**config.mk**
```make
export PLATFORM = asap7
export DESIGN_NAME = vga_fb_arbiter
export DESIGN_NICKNAME = d
export VERILOG_FILES = /design/src/rtl/vga_pkg.sv /design/src/rtl/vga_sync_delay.sv /design/src/rtl/vga_fb_arbiter.sv
export SDC_FILE = /design/constraint.sdc
export NUM_CORES = 1
export LEC_CHECK = 0
export BUFFER_PORTS_ARGS = -buffer_cell BUFx4_ASAP7_75t_R
export CORE_ASPECT_RATIO = 1.1
export CORE_MARGIN = 1.5
export CORE_UTILIZATION = 50
export CORNER = TC
export DETAILED_ROUTE_END_ITERATION = 10
export GPL_ROUTABILITY_DRIVEN = 0
export PLACE_DENSITY_LB_ADDON = 0.08
export SYNTH_ARGS = -nofsm -noshare
export SYNTH_HDL_FRONTEND = slang
export SYNTH_SLANG_ARGS = --single-unit
```
**constraint.sdc**
```tcl
# times in ps, capacitances in fF
create_clock -name clk -period 862 [get_ports clk]
set_input_delay 172.4 -clock clk [delete_from_list [all_inputs] [get_ports clk]]
set_output_delay 172.4 -clock clk [all_outputs]
set_load 0.5 [all_outputs]
```
**src/rtl/vga_pkg.sv**
```systemverilog
// Shared VGA 640x480 timing constants, the 3-bit colour type and the cell-row address helper.
// No logic state; pure compile-time definitions.
package vga_pkg;

    localparam int H_ACTIVE   = 640;
    localparam int H_TOTAL    = 800;
    localparam int V_ACTIVE   = 480;
    localparam int V_TOTAL    = 525;
    localparam int CELL_SHIFT = 2;

    typedef logic [2:0] rgb3_t;

    // cy*160 built from two shifts so no multiplier is inferred
    function automatic logic [14:0] cell_row_base(input logic [6:0] cy);
        return {1'b0, cy, 7'b0} + {3'b0, cy, 5'b0};
    endfunction

endpackage

```
**src/rtl/vga_sync_delay.sv**
```systemverilog
// N-stage register chain that keeps sync/enable strobes aligned with the registered pixel path.
// Latency N cycles; no backpressure, shifts every cycle.
module vga_sync_delay #(
    parameter int               WIDTH   = 1,
    parameter int               N       = 1,
    parameter logic [WIDTH-1:0] RST_VAL = '0
) (
    input  logic             clk,
    input  logic             reset,
    input  logic [WIDTH-1:0] din,
    output logic [WIDTH-1:0] dout
);

    logic [WIDTH-1:0] stage [N];

    always_ff @(posedge clk or negedge reset) begin
        if (!reset) begin
            for (int i = 0; i < N; i++) stage[i] <= RST_VAL;
        end else begin
            stage[0] <= din;
            for (int i = 1; i < N; i++) stage[i] <= stage[i-1];
        end
    end

    assign dout = stage[N-1];

endmodule

```
**src/rtl/vga_fb_arbiter.sv**
```systemverilog
// Shares one single-port framebuffer BRAM between VGA scan-out (reserved slots) and a host port.
// Pixel out 1 cycle after counts; host read data 1 cycle after accept; host stalled only in fetch slots.
module vga_fb_arbiter
    import vga_pkg::*;
#(
    parameter int   CELLS_X   = 160,
    parameter int   CELLS_Y   = 120,
    parameter int   ADDR_W    = 15,
    parameter logic SYNC_IDLE = 1'b1
) (
    input  logic              clk,
    input  logic              reset,
    input  logic [9:0]        h_count,
    input  logic [9:0]        v_count,
    input  logic              display_en,
    input  logic              h_sync_in,
    input  logic              v_sync_in,
    input  logic              blank,
    input  logic              req_valid,
    output logic              req_ready,
    input  logic              req_we,
    input  logic [ADDR_W-1:0] req_addr,
    input  logic [2:0]        req_wdata,
    output logic              rsp_valid,
    output logic [2:0]        rsp_rdata,
    output logic [ADDR_W-1:0] mem_addr,
    output logic              mem_we,
    output logic [2:0]        mem_wdata,
    input  logic [2:0]        mem_rdata,
    output logic [2:0]        rgb_out,
    output logic              hsync_out,
    output logic              vsync_out
);

    localparam int NUM_CELLS = CELLS_X * CELLS_Y;

    logic [9:0]        h_ahead;
    logic [9:0]        fx;
    logic [9:0]        fetch_line;
    logic              display_slot;
    logic [ADDR_W-1:0] disp_addr;
    logic              in_range;
    logic              host_acc;
    logic [ADDR_W-1:0] addr_q;
    logic [2:0]        wdata_q;
    logic              disp_pend;
    logic              rsp_oob;
    rgb3_t             cell_reg;
    logic [1:0]        sync_d;

    // Look two pixels ahead: the fetch issued now must land before the next cell starts.
    always_comb begin
        h_ahead = (h_count >= 10'(H_TOTAL - 2)) ? h_count - 10'(H_TOTAL - 2) : h_count + 10'd2;
        fx      = h_ahead >> CELL_SHIFT;
        if (h_count == 10'(H_TOTAL - 2))
            fetch_line = (v_count == 10'(V_TOTAL - 1)) ? 10'd0 : v_count + 10'd1;
        else
            fetch_line = v_count;
        display_slot = reset && (h_count[1:0] == 2'd2) && (fx < 10'(CELLS_X))
                    && (fetch_line < 10'(V_ACTIVE)) && !blank;
        disp_addr = ADDR_W'(cell_row_base(7'(fetch_line >> CELL_SHIFT))) + ADDR_W'(fx);
    end

    assign req_ready = reset && !display_slot;
    assign host_acc  = req_valid && req_ready;
    assign in_range  = req_addr < ADDR_W'(NUM_CELLS);

    // Out-of-range host requests are accepted but leave the BRAM port parked.
    always_comb begin
        mem_addr  = addr_q;
        mem_we    = 1'b0;
        mem_wdata = wdata_q;
        if (display_slot) begin
            mem_addr = disp_addr;
        end else if (host_acc && in_range) begin
            mem_addr = req_addr;
            mem_we   = req_we;
            if (req_we) mem_wdata = req_wdata;
        end
    end

    always_ff @(posedge clk or negedge reset) begin
        if (!reset) begin
            addr_q    <= '0;
            wdata_q   <= '0;
            disp_pend <= 1'b0;
            rsp_valid <= 1'b0;
            rsp_oob   <= 1'b0;
            cell_reg  <= '0;
            rgb_out   <= '0;
        end else begin
            addr_q    <= mem_addr;
            wdata_q   <= mem_wdata;
            disp_pend <= display_slot;
            rsp_valid <= host_acc && !req_we;
            rsp_oob   <= !in_range;
            if (disp_pend) cell_reg <= mem_rdata;
            rgb_out   <= (display_en && !blank) ? cell_reg : '0;
        end
    end

    // disp_pend marks the cycle whose read data belongs to scan-out, never to the host.
    assign rsp_rdata = (rsp_valid && !rsp_oob && !disp_pend) ? mem_rdata : 3'b000;

    vga_sync_delay #(
        .WIDTH   (2),
        .N       (1),
        .RST_VAL ({SYNC_IDLE, SYNC_IDLE})
    ) u_sync_delay (
        .clk   (clk),
        .reset (reset),
        .din   ({h_sync_in, v_sync_in}),
        .dout  (sync_d)
    );

    assign hsync_out = sync_d[1];
    assign vsync_out = sync_d[0];

endmodule
```
==> results of run 1 <==
logic make-up (layout without fill, tap and decap cells):
| family | after synthesis | count (layout) | synth area share (%) |
|---|---|---|---|
| AND/OR/NAND/NOR | 116 | 116 | 27.64 |
| other | 1 | 29 | 0.1085 |
| AO/OA/AOI/OAI | 91 | 91 | 25.76 |
| adder cells (fa/ha/maj) | 6 | 6 | 2.315 |
| buffers and inverters | 46 | 159 | 7.634 |
| XOR/XNOR | 23 | 23 | 9.262 |
| flip-flops | 29 | 29 | 27.28 |
worst max-delay path, delay by kind of cell:
family | cells | cell delay, ps
buffers and inverters | 3 | 52
AND/OR/NAND/NOR | 5 | 156
adder cells (fa/ha/maj) | 1 | 68
AO/OA/AOI/OAI | 5 | 163
XOR/XNOR | 2 | 61
metal layers:
| layer | up-vias | global-route usage, % |
|---|---|---|
| M7 | - | 0 |
| M6 | 0 | 0 |
| M5 | 0 | 2.580 |
| M4 | 42 | 1.710 |
| M3 | 176 | 15.81 |
| M2 | 1825 | 15.24 |
| M1 | 1342 | - |
layout by cell type (no fill, tap or decap), types with 3 or more instances in the layout:
cell	count
OA22x2	3
INVx1	29
AND3x1	14
AOI21x1	5
AND4x1	4
AND2x2	16
BUFx4	71
BUFx2	6
AND5x1	4
AO221x1	4
MAJx2	4
NOR2x1	10
BUFx3	45
NAND2x1	36
DFFASRHQNx1	29
XNOR2x2	16
AO32x1	3
OA21x2	13
AOI211x1	3
TIEHIx1	29
OR2x2	7
AO21x1	30
BUFx6f	3
OA211x2	16
OR3x1	7
XOR2x2	4
OR4x1	3
OAI21x1	6
AND5x2	3
synth_stat cells (all sizes together):
cell type  number
OAI21           6
AOI21           5
AOI221          1
AND3           16
AO22            2
AO21           30
FA              2
NAND3           1
DFFASRHQN      29
AOI211          3
MAJ             4
OAI22           1
OR2             8
OR3             7
XOR2            5
AO221           5
BUF            16
AOI22           1
AND2           18
NOR2           12
OA21           13
TIEHI           1
OR4             3
XNOR2          18
AO32            3
INV            30
OR5             2
AND4            5
AO211           2
AND5            7
OA211          16
NAND2          36
OA22            3
NOR3            1
through the flow:
stage               setup WS, ps  std cells
floorplan                  3.986        340
global placement          -22.44        508
detailed placement        -33.37        508
CTS                        4.290        518
global route              -1.501        521
finish                     13.96        521
final cells by class:
class                           count  area, um2
Sequential cell                    29      10.99
Tap cell                           68      1.983
Multi-Input combinational cell    236      26.71
Inverter                           30      1.327
Clock buffer                        7     0.6124
Fill cell                         453      23.31
Tie cell                           29      1.268
Timing Repair Buffer              122      12.12
power breakdown:
| group | internal, W | leakage (nW) | switching (W) |
|---|---|---|---|
| combinational | 0.0000411 | 37.9 | 0.0000262 |
| clock | 0.0000109 | 0.648 | 0.0000122 |
| sequential | 0.0000430 | 5.21 | 0.00000337 |
path summary, 6_finish.rpt:
kind,start,to,depth (start not counted)
hold reg to reg,cell_reg[1]$_DFFE_PN0P_,cell_reg[1]$_DFFE_PN0P_,1
max in group asynchronous,reset,u_sync_delay.dout[1]$_DFF_PN1_,1
hold / removal,cell_reg[1]$_DFFE_PN0P_,cell_reg[1]$_DFFE_PN0P_,1
setup reg to reg,addr_q[13]$_DFF_PN0_,addr_q[13]$_DFF_PN0_,4
setup / recovery,h_count[4],mem_addr[11],16
min in group asynchronous,reset,rsp_oob$_DFF_PN0_,1
what timing repair did:
action / CTS / global route
setup buffers: 3 / 3
pin swaps: 10 / 15
hold buffers: 0 / 0
gates resized for setup: 2 / 14
endpoints found under the setup margin: 4 / 3
==> results.tsv, run 1 <==
stage	metric	value	unit
drt	wirelength, routed	867	um
synthesis	Synth area leaders	DFFASRHQNx1, NAND2x1, AO21x1	
critical_path	slowest stage delay, CP	68	ps
finish	share of post-route cells with drive strength above 1	49.23	%
hold_path	Hold WC Path Type	reg -> reg	
drt	drt initial violations	79	
critical_path	R2R Setup Slk	703	ps
placement	Port Buffers	77	
run_status	status	finished, final reports clean	
cts	CTS buffer count	5	
grt	first-pass GRT wire length	1402	um
critical_path	critical path peak fanout	6	
die	starting density of the core	51.45	%
die	Cell Rows	34	
finish	nets	504	
critical_path	critical path capture point type	output pin	
cts	Clock Path Buffers	2	
die	# IOs	78	
placement	placed cell area	53.03	um2
die	Chip Height	12.42	um
drt	max layer used	M5	
synthesis	cell area after synthesis	40.30	um2
drt	Routed M4 length	73	um
cts	TritonCTS clock tree	built	
critical_path	Critical Path AT	676	ps
drt	M3 Wirelength	443	um
drt	drt first pass iters	3	
sta	Hold WS	57.59	ps
drt	Final ANT Viol Nets	0	
sta	worst-margin pin slew	81.36	ps
finish	diode count	0	
pwr	leak pwr	43.75	nW
die	core area	78.32	um2
pwr	Worst VDD drop	0.0007245	V
grt	grt total ovfl	0	
pwr	pwr dens	2485	nW/um2
die	DIE AREA	143.5	um2
placement	DP HPWL	730.8	um
cts	Clock Sinks	29	
finish	Layout area overhead	36.51	%
sta	Worst slew margin	74.57	%
synthesis	Seq cells post-synth	29	
job	Max-Cap Viols	0	
sta	unrepaired setup endpoints after global routing	yes	
cts	CTS Root Cell	BUFx2	
sta	Setup TNS Final	0	ps
sta	setup violators final	0	
drt	M2 wire length	307	um
cts	number of H-tree levels	2	
synthesis	Seq/Total Area, Yosys	27.28	%
finish	utilization after layout	70.23	%
critical_path	CP max-delay cell	FAx1	
synthesis	post-synthesis cell type count	47	
pwr	Pwr Total	0.0001367	W
critical_path	crit path cell chain	BUFx12f, AND4x2, AND5x2, AND2x4, XNOR2x2, FAx1, INVx1, NAND2x1, AO21x1, OR4x1, OA211x2, AO221x1, AO32x1, XNOR2x1, OA21x2, BUFx6f	
cts	Clock Pin Slew Worst Setup and Hold Paths	26	ps
drt	Avg WL per Cell	1.664	um
sta	min Tclk post-route	848.0	ps
sta	Fin. Hold Viols	0	
sta	fmax	1.179	GHz
synthesis	Synth Warn #	1	
drt	DRC violations left	0	
synthesis	top-area cell type share of the netlist area	27.28	%
finish	Largest Register	addr_q	
drt	DR vias/cell	6.497	
drt	total number of vias	3385	
cts	Skew-Pair Late Insertion Delay	49	ps
synthesis	Post-Syn Instances	312	
grt	GRT Overall Usage	7.297	%
sta	Final Skew	3.608	ps
sta	fin. max-slew vios	0	
sta	Final period util	98.38	%
finish	final instance area	55.01	um2
finish	max reg flops	15	
die	Die Wd	11.56	um
synthesis	syn avg cell area	0.1292	um2
critical_path	CP required	690	ps
grt	largest net degree at the start of global routing	34	
critical_path	critical path class	in -> out	
synthesis	cell taking the most area after synthesis	DFFASRHQNx1	
grt	vias in the first global route	3150	
critical_path	Startpoint Class	primary input	
Power figures use the tool's default switching activity.
==> run 2: changes to the inputs <==
MAX_ROUTING_LAYER = M5   (was not set)
==> run 2 against run 1 <==
Compared with the run above:
- setup slack improved by 3.0 ps
- total power increased by 0.13%
- routed wire length increased by 0.69%
- count of clock-buffer cells in the layout unchanged
==> results.tsv, run 2 (same netlist as run 1, synthesis figures left out) <==
stage	metric	value	unit	change
finish	most frequent cells in the layout	BUFx4, BUFx3, NAND2x1		unchanged
run_status	status	finished, final reports clean		unchanged
drt	DR vias/cell	6.515		was 6.497
hold_path	Hold WC Path Type	reg -> reg		unchanged
critical_path	slowest stage delay, CP	67	ps	was 68 ps
sta	worst setup margin	16.92	ps	was 13.96 ps
sta	Worst slew margin	74.50	%	was 74.57%
finish	final cell count without fillers	520		was 521
grt	grt total ovfl	0		unchanged
placement	DP Cell Count	508		unchanged
grt	first-pass GRT wire length	1423	um	was 1402 um
critical_path	r2r startpoint	disp_pend$_DFF_PN0_		was addr_q[13]$_DFF_PN0_
critical_path	Startpoint Class	primary input		unchanged
critical_path	CP required	690	ps	about the same
pwr	Pwr Total	0.0001369	W	was 0.0001367 W
pwr	pwr dens	2506	nW/um2	was 2485 nW/um2
cts	Skew-Pair Late Insertion Delay	50	ps	was 49 ps
die	# IOs	78		unchanged
cts	Clock Sinks	29		unchanged
critical_path	RR Endpoint	cell_reg[1]$_DFFE_PN0P_		was addr_q[13]$_DFF_PN0_
die	Chip Height	12.42	um	unchanged
cts	CTS Root Cell	BUFx2		unchanged
critical_path	Critical Path AT	673	ps	was 676 ps
die	Cell Rows	34		unchanged
sta	min Tclk post-route	845.1	ps	was 848.0 ps
drt	drt first pass iters	4		was 3
sta	fin. max-slew vios	0		unchanged
hold_path	min-delay src	cell_reg[1]$_DFFE_PN0P_		unchanged
sta	fmax	1.183	GHz	was 1.179 GHz
cts	Clock Pin Slew Worst Setup and Hold Paths	27	ps	was 26 ps
grt	largest net degree at the start of global routing	34		unchanged
finish	diode count	0		unchanged
critical_path	CP max-delay cell	FAx1		unchanged
drt	drt initial violations	76		was 79
cts	number of H-tree levels	2		unchanged
drt	Avg WL per Cell	1.679	um	was 1.664 um
hold_path	Hold Path Cell Cnt	1		unchanged
grt	GRT Overall Usage	9.612	%	was 7.297%
drt	total number of vias	3388		was 3385
die	starting density of the core	51.45	%	unchanged
critical_path	crit path cell chain	BUFx4, AND2x2, AND5x1, AND5x1, AOI21x1, AND2x4, FAx1, INVx1, NAND2x1, AO21x1, OR4x1, OA211x2, AO221x1, AO32x1, XNOR2x1, OA21x2, BUFx6f		was BUFx12f, AND4x2, AND5x2, AND2x4, XNOR2x2, FAx1, INVx1, NAND2x1, AO21x1, OR4x1, OA211x2, AO221x1, AO32x1, XNOR2x1, OA21x2, BUFx6f
drt	Final ANT Viol Nets	0		unchanged
drt	DRC violations left	0		unchanged
pwr	Worst VDD drop	0.0006619	V	was 0.0007245 V
critical_path	R2R Setup Slk	711	ps	was 703 ps
finish	max reg flops	15		unchanged
finish	nets	503		was 504
finish	Largest Register	addr_q		unchanged
critical_path	critical path capture point type	output pin		unchanged
cts	Clock Path Buffers	2		unchanged
die	core area	78.32	um2	unchanged
placement	Port Buffers	77		unchanged
cts	TritonCTS clock tree	built		unchanged
hold_path	Hold Path Sink	cell_reg[1]$_DFFE_PN0P_		unchanged
finish	share of post-route cells with drive strength above 1	48.67	%	was 49.23%
sta	Final period util	98.04	%	was 98.38%
pwr	leak pwr	43.49	nW	was 43.75 nW
sta	Fin. Hold Viols	0		unchanged
finish	utilization after layout	69.73	%	was 70.23%
grt	vias in the first global route	3193		was 3150
critical_path	critical path peak fanout	4		was 6
critical_path	Crit path top cell by count	AND5x1		
critical_path	R2R cell count	3		was 4
sta	setup violators final	0		unchanged
die	Die Wd	11.56	um	unchanged
sta	Hold WS	57.45	ps	was 57.59 ps
finish	most common cell after layout, fill and taps aside	BUFx4		unchanged
cts	CTS buffer count	5		unchanged
critical_path	critical path class	in -> out		unchanged
placement	pre-CTS WS	-30.95	ps	was -33.37 ps
sta	unrepaired setup endpoints after global routing	yes		unchanged
sta	Final Skew	3.565	ps	was 3.608 ps
sta	worst-margin pin slew	81.59	ps	was 81.36 ps
job	Max-Cap Viols	0		unchanged
die	DIE AREA	143.5	um2	unchanged
cts	Hold Buf Count CTS	0		unchanged
finish	Layout area overhead	35.53	%	was 36.51%
placement	DP HPWL	730.3	um	was 730.8 um
drt	wirelength, routed	873	um	was 867 um
[run 2: final cells by class]
type,count,area [um2]
multi-input combinational,236,26.42
fill,450,23.71
timing repair buffer,121,12.01
sequential,29,10.99
tap,68,1.983
inverter,30,1.327
tie,29,1.268
clock buffer,7,0.6124
[run 2: how the worst max path moves through the flow]
stage	end	cells after the start	startpoint	slack, ps
2_1_floorplan	mem_addr[11]	16	h_count[5]	4
3_3_place_gp	mem_addr[11]	16	h_count[4]	-23
3_5_place_dp	mem_addr[11]	16	h_count[4]	-31
4_1_cts	mem_addr[11]	16	h_count[1]	4
5_1_grt	mem_addr[11]	16	h_count[4]	-0.7
6_report	mem_addr[11]	17	v_count[3]	17
[run 2: worst max-delay path: cells and delay by family]
kind	cells	cell delay (ps)
and+or+nand+nor	6	171
xor gates and xnor gates	1	22
AOI/OAI and AO/OA	6	178
adders and majority gates	1	67
buffers and inverters	3	60
[run 2: repair_timing]
item	CTS	global route
setup buffers	4	1
pin swaps	11	11
resized for setup	2	12
setup endpoints to repair	4	2
[run 2: per-layer routing]
layer	global-route usage [%]	vias to the layer above	wire length, um
M5	2.841	0	50
M4	1.462	45	58
M7	-	-	0
M6	-	0	0
M1	-	1341	-
M3	15.68	175	443
M2	15.76	1827	321
[run 2: through the flow]
step           TNS [ps]  area, um2
3_5_place_dp     -72.96      53.03
5_1_grt         -0.7452      54.62
4_1_cts               0      54.06
2_1_floorplan         0      41.52
3_3_place_gp     -42.20      53.03
6_report              0      54.62
[run 2: power by group]
group | internal, W | switching [W] | total (W)
clock | 0.0000109 | 0.0000127 | 0.0000235
combinational | 0.0000409 | 0.0000261 | 0.0000670
sequential | 0.0000429 | 0.00000339 | 0.0000463
==> run 3: changes to the inputs <==
REMOVE_ABC_BUFFERS = 1   (was not set)
clock period = 710 ps   (was 862 ps; I/O delays follow)
==> run 3 against run 2 <==
Compared with the run above:
- the run now ends with setup timing unresolved
- register-to-register slack got worse by 170 ps
- worst hold slack got worse by 0.15 ps
- critical path depth decreased by 1
- clock power increased by 64%
- sequential share of layout area decreased by 0.76 points
- sequential power increased by 22%
- routed wire length increased by 2.9%
- setup slack got worse by 74 ps
- die area unchanged
- count of clock-buffer cells in the layout increased by 1
- critical path type unchanged
==> results.tsv, run 3 (same netlist as run 1, synthesis figures left out) <==
stage	metric	value	unit	change
run_status	status	finished, violations left		was finished, final reports clean
run_status	failing checks	setup timing		
cts	Hold Buf Count CTS	0		unchanged
cts	Clock Pin Slew Worst Setup and Hold Paths	29	ps	was 27 ps
cts	Clock Path Buffers	2		unchanged
critical_path	crit path cell chain	BUFx12f, AND4x2, AND5x2, AND2x4, XNOR2x2, FAx1, INVx1, NAND2x1, AO21x1, OR4x1, OA211x2, AO221x1, AO32x1, XNOR2x1, OA21x2, BUFx6f		was BUFx4, AND2x2, AND5x1, AND5x1, AOI21x1, AND2x4, FAx1, INVx1, NAND2x1, AO21x1, OR4x1, OA211x2, AO221x1, AO32x1, XNOR2x1, OA21x2, BUFx6f
hold_path	Hold Path Sink	rgb_out[0]$_DFF_PN0_		was cell_reg[1]$_DFFE_PN0P_
critical_path	Startpoint Class	primary input		unchanged
critical_path	RR Endpoint	addr_q[12]$_DFF_PN0_		was cell_reg[1]$_DFFE_PN0P_
drt	DRC violations left	0		unchanged
finish	diode count	0		unchanged
finish	Largest Register	addr_q		unchanged
die	# IOs	78		unchanged
placement	DP HPWL	744.1	um	was 730.3 um
sta	Final period util	108.1	%	
critical_path	Critical path buffers and inverters	3		unchanged
critical_path	critical path's top delay family	compound AO/OA/AOI/OAI gates		unchanged
drt	drt initial violations	93		was 76
drt	wirelength, routed	898	um	was 873 um
drt	total number of vias	3441		was 3388
sta	Final Skew	4.677	ps	was 3.565 ps
cts	CTS Root Cell	BUFx2		unchanged
sta	fin. max-slew vios	0		unchanged
finish	nets	515		was 503
drt	drt first pass iters	2		was 4
grt	vias in the first global route	3257		was 3193
finish	utilization after layout	72.47	%	was 69.73%
finish	final cell count without fillers	533		was 520
placement	Port Buffers	77		unchanged
critical_path	CP required	568	ps	was 690 ps
grt	M3 GRT Util	16.45	%	was 15.68%
hold_path	Hold WC Path Type	reg -> reg		unchanged
hold_path	Hold Path Cell Cnt	1		unchanged
sta	setup violators final	4		was 0
drt	Final ANT Viol Nets	0		unchanged
die	starting density of the core	51.45	%	unchanged
finish	Fill cells	428		was 450
cts	Skew-Pair Late Insertion Delay	49	ps	was 50 ps
cts	TritonCTS clock tree	built		unchanged
drt	Routed M4 length	65	um	was 58 um
die	Chip Height	12.42	um	unchanged
pwr	pwr dens	3157	nW/um2	was 2506 nW/um2
sta	fmax	1.303	GHz	
grt	GRT Overall Usage	9.984	%	was 9.612%
die	Die Wd	11.56	um	unchanged
hold_path	min-delay src	cell_reg[0]$_DFFE_PN0P_		was cell_reg[1]$_DFFE_PN0P_
grt	M2 usage	16.79	%	was 15.76%
critical_path	critical path peak fanout	3		was 4
critical_path	CP max-delay cell	FAx1		unchanged
die	Cell Rows	34		unchanged
sta	Fin. Hold Viols	0		unchanged
critical_path	r2r startpoint	addr_q[12]$_DFF_PN0_		was disp_pend$_DFF_PN0_
critical_path	R2R cell count	4		was 3
drt	M2 wire length	331	um	was 321 um
grt	most used routing layer in global routing	M2		unchanged
job	Max-Cap Viols	0		unchanged
sta	min Tclk post-route	767.4	ps	
sta	worst setup margin	-57.36	ps	was 16.92 ps
placement	DP Cell Count	519		was 508
drt	DR vias/cell	6.456		was 6.515
die	DIE AREA	143.5	um2	unchanged
cts	number of H-tree levels	2		unchanged
drt	Avg WL per Cell	1.685	um	was 1.679 um
pwr	leak pwr	46.76	nW	was 43.49 nW
finish	most frequent cells in the layout	BUFx4, BUFx3, NAND2x1		unchanged
finish	max reg flops	15		unchanged
die	core area	78.32	um2	unchanged
grt	largest net degree at the start of global routing	34		unchanged
finish	most common cell after layout, fill and taps aside	BUFx4		unchanged
sta	unrepaired setup endpoints after global routing	yes		unchanged
pwr	Pwr Total	0.0001792	W	was 0.0001369 W
sta	Worst slew margin	74.12	%	was 74.50%
pwr	Worst VDD drop	0.001028	V	was 0.0006619 V
cts	Clock Sinks	29		unchanged
sta	worst-margin pin slew	82.83	ps	was 81.59 ps
critical_path	slowest stage delay, CP	58	ps	was 67 ps
grt	M4 usage	1.214	%	was 1.462%
critical_path	Critical Path AT	625	ps	was 673 ps
grt	first-pass GRT wire length	1472	um	was 1423 um
critical_path	critical path capture point type	output pin		unchanged
grt	grt total ovfl	0		unchanged
cts	CTS buffer count	5		unchanged
critical_path	R2R Setup Slk	544	ps	was 711 ps
critical_path	critical path class	in -> out		unchanged
drt	M3 Wirelength	451	um	was 443 um
finish	Layout area overhead	40.85	%	was 35.53%
finish	share of post-route cells with drive strength above 1	50.54	%	was 48.67%
-- run 3: cell types whose count changed in the layout (fill, tap and decap cells not counted), sizes merged --
cell  change
BUF      +13
-- run 3: worst register-to-register path, stage delays in order, from the launching register on --
cell and delay (ps):
DFFASRHQNx1 62, NAND2x1 16, OA21x2 23, AO221x2 34, BUFx3 18
-- run 3: cell type report --
cell class | count | area (um2) | share of cell area, %
multi-input cells | 236 | 26.83 | 47.26
inverters | 30 | 1.327 | 2.338
tie cells | 29 | 1.268 | 2.235
flip-flops and latches | 29 | 10.99 | 19.37
clock buffers | 8 | 0.9185 | 1.618
repair buffers | 133 | 13.44 | 23.68
well taps | 68 | 1.983 | 3.493
-- run 3: how the worst max path moves through the flow --
stage                          start            to  slack, ps  cells past startpoint
final                     h_count[3]  mem_addr[11]        -57                     16
after global routing      h_count[3]  mem_addr[11]        -74                     16
after CTS                 h_count[4]  mem_addr[11]        -63                     16
after detailed placement  h_count[4]  mem_addr[11]        -93                     16
after global placement    h_count[4]  mem_addr[11]        -87                     16
after floorplan           h_count[4]  mem_addr[11]        -84                     14
-- run 3: through the flow --
stage	TNS, ps	setup slack, ps	instance area [um2]	hold slack, ps
floorplan	-259.2	-84.14	39.77	56.81
global placement	-297.6	-86.85	53.99	58.79
detailed placement	-332.8	-92.92	53.99	59.11
CTS	-193.4	-62.60	56.34	57.74
global route	-244.8	-74.13	56.76	57.18
finish	-175.3	-57.36	56.76	57.30
-- run 3: timing repair --
action | in CTS | in global routing
setup buffers | 5 | 2
pin swaps | 22 | 13
resized for setup | 21 | 4
endpoints found under the setup margin | 6 | 6
-- run 3: where the power goes --
| part | internal [W] | switching (W) |
|---|---|---|
| sequential | 0.0000521 | 0.00000429 |
| clock | 0.0000224 | 0.0000161 |
| combinational | 0.0000518 | 0.0000324 |
-- run 3: routing by layer --
layer	up-vias	part of all wire [%]
M6	0	0
M5	0	5.6
M3	191	50
M4	39	7.2
M2	1846	37
M7	-	0
M1	1365	-
